**src/rtl/bram_ns_operand_fifo_if.sv**
```systemverilog
// Operand FIFO bus: write stream, issue demand and operand outputs.
// The slave modport is the FIFO, the master modport is its user.
interface bram_ns_operand_fifo_if #(
  parameter int dataWidth = 16,
  parameter int depthLog  = 4
);
  logic                 flush;
  logic                 wr_v;
  logic [dataWidth-1:0] wr_data;
  logic                 wr_ready;
  logic                 inst_valid;
  logic                 src0_rq;
  logic                 src1_rq;
  logic                 inst_stall;
  logic                 out_v;
  logic [dataWidth-1:0] src0_data;
  logic [dataWidth-1:0] src1_data;
  logic [depthLog:0]    count;
  logic                 underflow_err;

  modport slave (
    input  flush,
    input  wr_v,
    input  wr_data,
    output wr_ready,
    input  inst_valid,
    input  src0_rq,
    input  src1_rq,
    input  inst_stall,
    output out_v,
    output src0_data,
    output src1_data,
    output count,
    output underflow_err
  );

  modport master (
    output flush,
    output wr_v,
    output wr_data,
    input  wr_ready,
    output inst_valid,
    output src0_rq,
    output src1_rq,
    output inst_stall,
    input  out_v,
    input  src0_data,
    input  src1_data,
    input  count,
    input  underflow_err
  );
endinterface

```
**src/rtl/bram_ns_operand_fifo.sv**
```systemverilog
// Per-namespace operand FIFO: streamed writes, 0/1/2 pops per cycle.
// Head feeds src0; src1 takes the next entry when src0 also requests.
module bram_ns_operand_fifo #(
  parameter int dataWidth = 16,
  parameter int depthLog  = 4
) (
  input  logic                 clk,
  input  logic                 reset_n,
  bram_ns_operand_fifo_if.slave bus
);

  localparam int Depth = 1 << depthLog;
  localparam logic [depthLog:0] DepthC = (depthLog+1)'(Depth);

  logic [dataWidth-1:0] mem [Depth];
  logic [depthLog-1:0]  rd_ptr;
  logic [depthLog-1:0]  wr_ptr;
  logic [depthLog:0]    count;
  logic                 underflow_err;

  logic [1:0]           need;
  logic [depthLog:0]    need_w;
  logic [depthLog-1:0]  rd_nxt;
  logic                 consume;
  logic                 can_pop;
  logic                 pop;
  logic                 accept;
  logic                 wr_ready;
  logic [depthLog:0]    pop_amt;
  logic [depthLog:0]    acc_amt;
  logic [depthLog-1:0]  rd_step;

  // Demand decode and pop/accept qualification.
  always_comb begin
    need    = {1'b0, bus.src0_rq} + {1'b0, bus.src1_rq};
    need_w  = (depthLog+1)'(need);
    consume = bus.inst_valid && !bus.inst_stall
              && (need != 2'd0);
    can_pop = (count >= need_w);
    pop     = consume && can_pop;
    // No pass-through when full: a same-cycle pop does not free a slot.
    wr_ready = (count != DepthC);
    accept  = bus.wr_v && wr_ready;
    pop_amt = pop ? need_w : '0;
    acc_amt = (depthLog+1)'(accept);
    rd_step = pop ? need_w[depthLog-1:0] : '0;
    rd_nxt  = rd_ptr + depthLog'(1);
  end

  // Pointer, occupancy and sticky error state.
  always_ff @(posedge clk or negedge reset_n) begin
    if (!reset_n) begin
      rd_ptr        <= '0;
      wr_ptr        <= '0;
      count         <= '0;
      underflow_err <= 1'b0;
    end else if (bus.flush) begin
      rd_ptr <= '0;
      wr_ptr <= '0;
      count  <= '0;
    end else begin
      if (accept) begin
        wr_ptr <= wr_ptr + depthLog'(1);
      end
      rd_ptr <= rd_ptr + rd_step;
      count  <= count + acc_amt - pop_amt;
      // Consuming without enough operands means the stall logic slipped.
      if (consume && !can_pop) begin
        underflow_err <= 1'b1;
      end
    end
  end

  // Storage array; cleared on reset, untouched by flush.
  always_ff @(posedge clk or negedge reset_n) begin
    if (!reset_n) begin
      for (int i = 0; i < Depth; i++) begin
        mem[i] <= '0;
      end
    end else if (accept && !bus.flush) begin
      mem[wr_ptr] <= bus.wr_data;
    end
  end

  assign bus.wr_ready      = wr_ready;
  assign bus.out_v         = (need == 2'd0) ? (count != '0)
                                            : can_pop;
  assign bus.src0_data     = mem[rd_ptr];
  assign bus.src1_data     = bus.src0_rq ? mem[rd_nxt]
                                         : mem[rd_ptr];
  assign bus.count         = count;
  assign bus.underflow_err = underflow_err;

endmodule

```
**src/flat_wrapper.sv**
```systemverilog
// flat-port wrapper written by rule: the top's interface ports become plain ports
module bram_ns_operand_fifo_flat 
#(
  parameter int dataWidth = 16,
  parameter int depthLog  = 4
)
  (clk, reset_n, bus_flush, bus_wr_v, bus_wr_data, bus_wr_ready, bus_inst_valid, bus_src0_rq, bus_src1_rq, bus_inst_stall, bus_out_v, bus_src0_data, bus_src1_data, bus_count, bus_underflow_err);
  bram_ns_operand_fifo_if #(.dataWidth(dataWidth), .depthLog(depthLog)) bus_i ();
  input  logic clk;
  input  logic reset_n;
  input wire logic [$bits(bus_i.flush)-1:0] bus_flush;
  input wire logic [$bits(bus_i.wr_v)-1:0] bus_wr_v;
  input wire logic [$bits(bus_i.wr_data)-1:0] bus_wr_data;
  output wire logic [$bits(bus_i.wr_ready)-1:0] bus_wr_ready;
  input wire logic [$bits(bus_i.inst_valid)-1:0] bus_inst_valid;
  input wire logic [$bits(bus_i.src0_rq)-1:0] bus_src0_rq;
  input wire logic [$bits(bus_i.src1_rq)-1:0] bus_src1_rq;
  input wire logic [$bits(bus_i.inst_stall)-1:0] bus_inst_stall;
  output wire logic [$bits(bus_i.out_v)-1:0] bus_out_v;
  output wire logic [$bits(bus_i.src0_data)-1:0] bus_src0_data;
  output wire logic [$bits(bus_i.src1_data)-1:0] bus_src1_data;
  output wire logic [$bits(bus_i.count)-1:0] bus_count;
  output wire logic [$bits(bus_i.underflow_err)-1:0] bus_underflow_err;
  assign bus_i.flush = bus_flush;
  assign bus_i.wr_v = bus_wr_v;
  assign bus_i.wr_data = bus_wr_data;
  assign bus_wr_ready = bus_i.wr_ready;
  assign bus_i.inst_valid = bus_inst_valid;
  assign bus_i.src0_rq = bus_src0_rq;
  assign bus_i.src1_rq = bus_src1_rq;
  assign bus_i.inst_stall = bus_inst_stall;
  assign bus_out_v = bus_i.out_v;
  assign bus_src0_data = bus_i.src0_data;
  assign bus_src1_data = bus_i.src1_data;
  assign bus_count = bus_i.count;
  assign bus_underflow_err = bus_i.underflow_err;
  bram_ns_operand_fifo #(.dataWidth(dataWidth), .depthLog(depthLog)) u_core (.clk(clk), .reset_n(reset_n), .bus(bus_i));
endmodule
```
**config.mk**
```make
export PLATFORM = ihp-sg13g2
export DESIGN_NAME = bram_ns_operand_fifo_flat
export DESIGN_NICKNAME = d
export VERILOG_FILES = /design/src/rtl/bram_ns_operand_fifo_if.sv /design/src/rtl/bram_ns_operand_fifo.sv /design/src/flat_wrapper.sv
export SDC_FILE = /design/constraint.sdc
export NUM_CORES = 1
export LEC_CHECK = 0
export BUFFER_PORTS_ARGS = -buffer_cell sg13g2_buf_2
export CAP_MARGIN = 20
export CORE_AREA = 20 20 244 247
export CTS_CLUSTER_SIZE = 4
export DETAILED_ROUTE_END_ITERATION = 7
export DIE_AREA = 0 0 264 267
export GPL_TIMING_DRIVEN = 0
export PLACE_DENSITY = 0.79
export SLEW_MARGIN = 0
export SYNTH_ARGS = -nofsm -noshare
export SYNTH_HDL_FRONTEND = slang
export SYNTH_SLANG_ARGS = --single-unit
```
**constraint.sdc**
```tcl
create_clock -name clk -period 1.6 [get_ports clk]
set_clock_uncertainty 0.1 [all_clocks]
set_input_delay 0.32 -clock clk [delete_from_list [all_inputs] [get_ports clk]]
set_output_delay 0.32 -clock clk [all_outputs]
set_load 0.05 [all_outputs]
```
==> Word-level counts from Yosys, hierarchy flattened <==
Cells that the tools add are included.
{ "word_totals": {"regBits": 270, "n_memories": 0, "latch_bits": 0, "word_cells": 68, "ram_bits": 0, "romBits": 0} }
{ "classes": {"div_mod_pow": 0, "n_bitwise": 4, "n_mul": 0, "eq_ne": 1, "shifts": 0, "reduce_logical": 15, "addsub": 6, "n_lt_le_gt_ge": 5, "mux": 17} }
{ "ops": {"columns": ["operator", "count"], "rows": [
  ["$bwmux W256", 1],
  ["$bmux W16 S4", 2],
  ["$mux W16", 6],
  ["$demux W16 S4", 1],
  ["$ge A5 B5 Y1 const B", 3],
  ["$not A4 Y5", 3],
  ["$mux W4", 3],
  ["$add A4 B1 Y4 const B", 2],
  ["$logic_and A1 B1 Y1", 7],
  ["$add A5 B1 Y5", 1],
  ["$ge A5 B2 Y1", 1],
  ["$lt A5 B1 Y1 const B", 1],
  ["$mux W5", 1],
  ["$ne A5 B5 Y1 const B", 1],
  ["$reduce_bool A5 Y1", 1],
  ["$sub A5 B5 Y5", 1],
  ["$add A4 B4 Y4", 1],
  ["$mux W2", 2],
  ["$reduce_bool A2 Y1", 2],
  ["$logic_not A1 Y1", 3],
  ["$add A1 B1 Y2", 1],
  ["$logic_not A2 Y1", 1],
  ["$reduce_and A2 Y1", 1],
  ["$mux W1", 1],
  ["$not A1 Y1", 1]
]} }

==> Longest topological paths before layout <==
Gate-level depths: netlist of run 1.
{ "logic_depth": {"depth_word": 7, "ltp_mapped": 9} }

==> Worst setup path after synthesis of run 1 <==
OpenSTA, ideal clock, no wires.
{ "synth_timing": {"path_type": "register -> output", "startpoint": "reg u_core.rd_ptr[1]", "endpoint": "out bus_src1_data[8]", "setup_slack_ns": -0.369, "path_stages_with_launch": 8, "t_arrival_ns": 1.549, "required_ns": 1.180, "path_buffers": 3, "cell_sequence": "dfrbpq_1 -> buf_2 -> buf_4 -> buf_2 -> mux4_1 -> a22oi_1 -> nand2_1 -> mux2_1"} }
{ "synth_via": {"elab_cells_between_ends": 10, "classes_between": "add/sub (1); mux (7); bitwise (2)"} }
{ "synth_lines": {"columns": ["element", "line_no", "text"], "rows": [
  ["start: declaration", "bram_ns_operand_fifo.sv:16", "logic [depthLog-1:0] rd_ptr;"],
  ["start signal: assignment", "bram_ns_operand_fifo.sv:65", "rd_ptr <= rd_ptr + rd_step;"],
  ["$not A4 Y5", null, null],
  ["$bmux W16 S4", null, null],
  ["$mux W16 (2 in a row)", null, null],
  ["named net bus_src0_data[8]", "flat_wrapper.sv:20", "output wire logic [$bits(bus_i.src0_data)-1:0] bus_src0_data;"],
  ["$mux W16", "bram_ns_operand_fifo.sv:89", "assign bus.src1_data = bus.src0_rq ? mem[rd_nxt]"],
  ["end: declaration", "flat_wrapper.sv:21", "output wire logic [$bits(bus_i.src1_data)-1:0] bus_src1_data;"]
]} }
The timed path passes the listed nets, and every way through them passes these cells. The select of a mux whose other input is x is not followed.

==> Worst setup path after layout of run 1 <==
{ "layout_timing": {"startpoint": "reg u_core.rd_ptr[2]", "endpoint": "out bus_src1_data[10]"} }
{ "layout_via": {"elab_chain_cells": 6, "elab_cells_between_ends": 10, "classes_between": "add/sub (1); mux (7); bitwise (2)"} }
{ "layout_lines": {"columns": ["element", "line_no", "text"], "rows": [
  ["$add A4 B1 Y4", "bram_ns_operand_fifo.sv:47", "rd_nxt = rd_ptr + depthLog'(1);"],
  ["$not A4 Y5 (not written as such)", "bram_ns_operand_fifo.sv:89", null],
  ["$bmux W16 S4", "bram_ns_operand_fifo.sv:89", null],
  ["$mux W16 (not written as such) (2 in a row)", "bram_ns_operand_fifo.sv:89", null],
  ["$mux W16 (*)", "bram_ns_operand_fifo.sv:89", null]
]} }
Mark *: on every way between the ends. The rest lies on a longest branch, timed or not. The select of a mux whose other input is x is not followed.

==> results of run 1 <==
==> metal layers <==
metal	wire (um)	GRT usage, %	vias to the layer above
Metal4	15300	3.19	59
Metal5	619	0.132	-
Metal3	37700	22.6	1444
Metal1	-	-	5314
Metal2	42400	35.7	6842
==> timing repair <==
item                                    CTS  global route
endpoints found under the setup margin  271           224
hold endpoints to repair                  0             3
setup buffers                            63           104
gates resized for setup                 346           175
hold buffers                              0             2
pin swaps                                45            50
==> cell type report <==
class                      instances  area [um2]
sequential                       270       13200
multi-input combinational        673       12500
fill                            1412       10900
timing repair buffer             335        6120
clock buffer                      97        4380
buffer                           123        2740
inverter                           8        54.4
clock inverter                     1        7.26
==> report_power, final <==
group          switching (mW)  total [mW]  internal (mW)
logic                    1.47        3.12           1.66
registers               0.321        10.2           9.84
clock network            3.32        12.0           8.72
total                    5.10        25.3           20.2
==> state kept, by name, summed over array words and instances (netlist names) <==
name,cells
u_core.wr_ptr,4
u_core.mem,256
u_core.bus.underflow_err,1
u_core.rd_ptr,4
u_core.bus.count,5
==> worst max-delay path by stage <==
stage | end | from | slack (ps)
floorplan | bus_src1_data[10] | u_core.rd_ptr[1] | -70
finish | bus_src1_data[10] | u_core.rd_ptr[2] | -690
global route | bus_src1_data[2] | u_core.rd_ptr[1] | -790
detailed placement | bus_src1_data[14] | u_core.rd_ptr[0] | -1400
global placement | u_core.mem[187] | reset_n | -2310
CTS | bus_src1_data[14] | u_core.rd_ptr[0] | -660
==> cell families (layout without fill, tap and decap cells) <==
group	count (synthesis)	count (layout)	share of synthesized area (%)
AO/OA/AOI/OAI	123	123	4.84
AND/OR/NAND/NOR	138	138	4.45
XOR/XNOR	10	10	0.535
multiplexers	402	402	35.4
flip-flops	270	270	48.7
buffers and inverters	137	564	6.04
==> through the flow <==
| stage | setup WS (ps) | util (%) | instances |
|---|---|---|---|
| finish | -689 | 78.2 | 1507 |
| global route | -791 | 78.2 | 1507 |
| CTS | -657 | 72.9 | 1416 |
| detailed placement | -1400 | 58.2 | 1258 |
| global placement | -2310 | 56.3 | 1126 |
| floorplan | -70.4 | - | 1080 |
==> layout by cell type (no fill, tap or decap), types with 2 or more instances in the layout <==
master,netlist,final
nor3_1,9,7
nand3_1,15,15
buf_2,33,61
nor2b_1,17,14
nand2_2,0,22
xnor2_1,6,6
buf_1,49,152
mux2_1,272,263
dfrbpq_2,0,7
a21o_1,9,8
nand2_1,34,12
a21oi_1,28,24
xor2_1,4,4
dlygate4sd2_1,3,3
a21oi_2,1,5
a22oi_1,51,51
nand2b_1,5,4
and2_1,5,4
nand4_1,3,3
nor2b_2,0,3
buf_8,8,130
mux4_1,115,115
buf_16,6,176
o21ai_1,21,21
nand3b_1,2,2
nand2b_2,2,3
nor4_2,2,2
or2_1,6,6
inv_1,7,4
inv_2,1,4
dlygate4sd3_1,0,2
nor3_2,0,2
buf_4,30,31
nor2_1,30,21
a221oi_1,13,13
nor4_1,2,2
dfrbpq_1,270,263
mux2_2,15,24
nor2_2,2,11
and3_1,3,3
==> worst max-delay path: stages (launching register included) <==
cell      delay [ps]
dfrbpq_2         200
buf_8            100
buf_2            120
buf_8            100
buf_2             90
a21oi_1           90
o21ai_1          120
nand2_1          120
a21o_1           140
o21ai_1          190
buf_4            200
==> flow_summary.toml, run 1 <==
[timing]
hold_viol = 0
fin_ws_ps = -689
drv_fanout = 1
rsz0062_at_grt = "true"
maxSlewViolCount = 0
holdWs_ps = 44.6
finalCritPeriodShare_pct = 143
tns_ps = -42280
slew_headroom_pct = 79.9
finalSetupViolCount = 277
worst_pin_slew_ps = 503
fmax_ghz = 0.437
finalCriticalPeriod_ps = 2290

[drt]
drt-total-wl_mm = 96.1
routedWlPerCell_um = 63.7
drc_errors = 0
ant_nets = 0
dr_total_vias = 13659
via_per_inst = 9.06
drt_pass1_iterations = 5
drt_iter0_markers = 1730

[worst_setup_path]
reg2reg_to = "u_core.mem[54]"
rrSetupSlack_ps = -250
cp_max_fo = 8
critical_path_class = "flip-flop to output pin"
arrival_ps = 1870
critPathCaptureType = "output pin"
required_ps = 1180
rr_startpoint = "u_core.bus.count[3]"
r2r_cells = 12
start_kind = "flip-flop"

[clock_network]
cts_htree_levels = 4
cts_buffers = 85
clockBufferDepth = 3
cts-root-buf = "buf_8"
insertion_delay_ps = 400
cts.clk_slew.worst_paths_ps = 20
cts_sinks = 270
cts_tree = "built"

[global_route]
grt_use_total_pct = 15.0
antenna_found_initial = 0
grt_pass1_wl_mm = 115
grt_overflow_total = 0
grt_max_degree = 17
grt_pass1_vias = 12223

[place]
numPortBuffers = 46
post_dp_cell_area_um2 = 29000
place_congestion = 0.483
dp_hpwl_mm = 49.4

[floorplan]
tap_cells = 0
design.core.area_um2 = 49900
initial_core_util_pct = 54.4
die_h_um = 267
num_rows = 59
dieWidth_um = 264
die-area_um2 = 70500
io_pins = 64

[layout]
drive_gt1_share_pct = 32.1
nets = 1520
stdcell_area_um2 = 39000
diodes = 0
syn2layout_area_growth_pct = 43.6

[hold_path]
min_to = "u_core.mem[202]"
hold_start = "bus_wr_data[10]"
whs_path_depth = 2
hold_path_class = "input port to flip-flop"

[logic_synthesis]
netlist.area_leader.share_pct = 48.7
syn-instance-count = 1080
synth_area_leaders = "dfrbpq_1 49%, mux2_1 18%, mux4_1 16%, a22oi_1 2.0%, buf_4 1.6%"
netlist_top_cells_count = "272 x mux2_1, 270 x dfrbpq_1, 115 x mux4_1"
synth_area_leader_cell = "dfrbpq_1"
synth_nets = 1104
synth_cell_types = 36
synth_seq_cells = 270
yosysMostFrequentCell = "mux2_1"
netlist_area_um2 = 27200
yosysSeqAreaShare_pct = 48.7
ys_warn_count = 1
synth_area_per_cell_um2 = 25.1
ys.flop_type = "dfrbpq_1"

[pwr]
leakage_nw = 1230
peakVddDrop_uv = 22400
power_mw = 25.3
power_per_cell_area_nw_per_um2 = 649

[run_status]
violations = "fanout limit, setup timing"
status = "finished, violations left"

[flow_run]
maxCapViolCount = 0
(Power assumes the default switching activity.)
==> run 2: changes to the inputs <==
clock period = 2 ns   (was 1.6 ns; I/O delays follow)
==> flow_summary.toml, run 2 (synthesis results as in run 1) <==
[timing]
hold_viol = 0
slew_headroom_pct = 79.2
drv_fanout = 1
fmax_ghz = 0.415
tns_ps = -8030
rsz0062_at_grt = "true"
finalSetupViolCount = 32
maxSlewViolCount = 0
fin_ws_ps = -408
finalCritPeriodShare_pct = 120
worst_pin_slew_ps = 522
finalCriticalPeriod_ps = 2410

[global_route]
grt_pass1_wl_mm = 110
grt_use_total_pct = 14.3
grt_pass1_vias = 11825
grt_max_degree = 17
antenna_found_initial = 0
grt_overflow_total = 0

[place]
numPortBuffers = 46
dp_hpwl_mm = 49.5
place_congestion = 0.475
dp_slack_ps = -977

[clock_network]
cts.clk_slew.worst_paths_ps = 20
cts_sinks = 270
cts_hold_buf = 0
cts_buffers = 85
clockBufferDepth = 3
insertion_delay_ps = 410
cts-root-buf = "buf_8"
cts_tree = "built"
cts_htree_levels = 4

[drt]
wl_metal2_mm = 38.0
dr_total_vias = 12621
drt-total-wl_mm = 84.2
via_per_inst = 8.96
drt_pass1_iterations = 6
routedWlPerCell_um = 59.8
route.metal3.wl_mm = 34.1
ant_nets = 0
drc_errors = 0
metal4_wirelength_mm = 11.2
drt_iter0_markers = 1453

[run_status]
violations = "fanout limit, setup timing"
status = "finished, violations left"

[layout]
diodes = 0
regMostFlops = "u_core.mem"
reg_top3 = "u_core.mem (256), u_core.bus.count (5)"
nets = 1421
drive_gt1_share_pct = 28.1
fin_util_pct = 72.6
syn2layout_area_growth_pct = 33.3
final_common_cell = "mux2_1"
largest_reg_flops = 256
final_cell_mix = "270 x mux2_1, 267 x dfrbpq_1, 141 x buf_16, 123 x buf_1, 115 x mux4_1"

[worst_setup_path]
cpMostUsedCell = "buf_8"
cp_max_fo = 8
rr_startpoint = "u_core.bus.count[3]"
rrSetupSlack_ps = 70
arrival_ps = 1910
reg2reg_to = "u_core.mem[155]"
required_ps = 1500
r2r_cells = 10
critical_path_class = "flip-flop to output pin"
slowest_stage = "xnor2_1"
critPathCaptureType = "output pin"
start_kind = "flip-flop"
crit_chain = "buf_8, nand3_1, xnor2_1, buf_8, buf_16, buf_16, buf_8, nor2_2, a21o_1, o21ai_1, buf_4"
critPathMaxStageDelay_ps = 220

[floorplan]
die_h_um = 267
num_rows = 59
io_pins = 64
initial_core_util_pct = 54.4
tap_cells = 0
die-area_um2 = 70500
dieWidth_um = 264
design.core.area_um2 = 49900

[hold_path]
hold_path_class = "input port to flip-flop"
min_to = "u_core.mem[181]"
hold_start = "bus_wr_data[5]"
whs_path_depth = 2

[pwr]
clockPowerShare_pct = 47.8
power_per_cell_area_nw_per_um2 = 551
p_int_mw = 16.0
peakVddDrop_uv = 8180
p_seq_share_pct = 40.8
power.switching_mw = 3.90
leakage_nw = 1310
sw_frac_of_total_pct = 19.6
combPwrFrac_pct = 11.4

[flow_run]
maxCapViolCount = 0
run 2: cell count changes in the layout (fill, tap and decap cells not counted), moves of 4 or more:
cell,change
dfrbpq_1,+4
nand2_2,-6
buf_8,-58
a21oi_1,-4
mux2_2,-7
buf_1,-29
mux2_1,+7
nand2_1,+6
dfrbpq_2,-4
a21oi_2,+4
buf_16,-35
buf_2,-13
buf_4,+38
run 2: per-layer routing:
metal	global-route usage, %	vias up	share of wire, %
Metal5	0.0589	-	1.1
Metal2	33.8	6263	45
Metal1	-	5109	-
Metal4	2.79	80	13
Metal3	21.9	1169	40
run 2: timing repair:
action / in CTS / in global routing
setup buffers: 33 / 28
resized for setup: 337 / 63
endpoints found under the setup margin: 161 / 151
pin swaps: 33 / 30
endpoints found under the hold margin: 0 / 0
run 2: cell type report:
class / count / area (um2)
Clock buffer: 97 / 4380
Sequential cell: 270 / 13200
Clock inverter: 1 / 7.26
Buffer: 126 / 2280
Timing Repair Buffer: 233 / 3810
Inverter: 8 / 50.8
Multi-Input combinational cell: 673 / 12400
Fill cell: 1697 / 13700
run 2: worst max-delay path, delay by kind of cell (launching register included):
| kind | cells | cell delay [ps] |
|---|---|---|
| buf+inv | 6 | 650 |
| flops | 1 | 200 |
| compound gates | 2 | 250 |
| simple gates | 2 | 170 |
| xor+xnor | 1 | 220 |
run 2: per-stage QoR:
step	cell area (um2)	power [mW]	hold slack [ps]	cells
floorplan	27200	9.35	207	1080
global placement	27600	9.88	172	1126
detailed placement	28600	9.91	176	1259
CTS	35400	19.6	93.1	1384
global route	36200	20.2	76.3	1408
finish	36200	19.9	117	1408
run 2: power groups by stage:
stage               Clock, mW  Combinational, mW  Sequential, mW
finish                   9.52               2.28            8.13
CTS                      9.38               2.10            8.09
global route             9.70               2.36            8.16
floorplan                   0               1.29            8.06
detailed placement          0               1.78            8.13
global placement            0               1.70            8.18
run 2: how the worst max path moves through the flow:
stage	end	from
global route	bus_src1_data[10]	u_core.rd_ptr[0]
finish	bus_src1_data[10]	u_core.rd_ptr[0]
detailed placement	bus_src1_data[5]	u_core.rd_ptr[2]
global placement	u_core.mem[186]	reset_n
floorplan	bus_src1_data[6]	u_core.rd_ptr[0]
CTS	bus_src1_data[0]	u_core.rd_ptr[0]
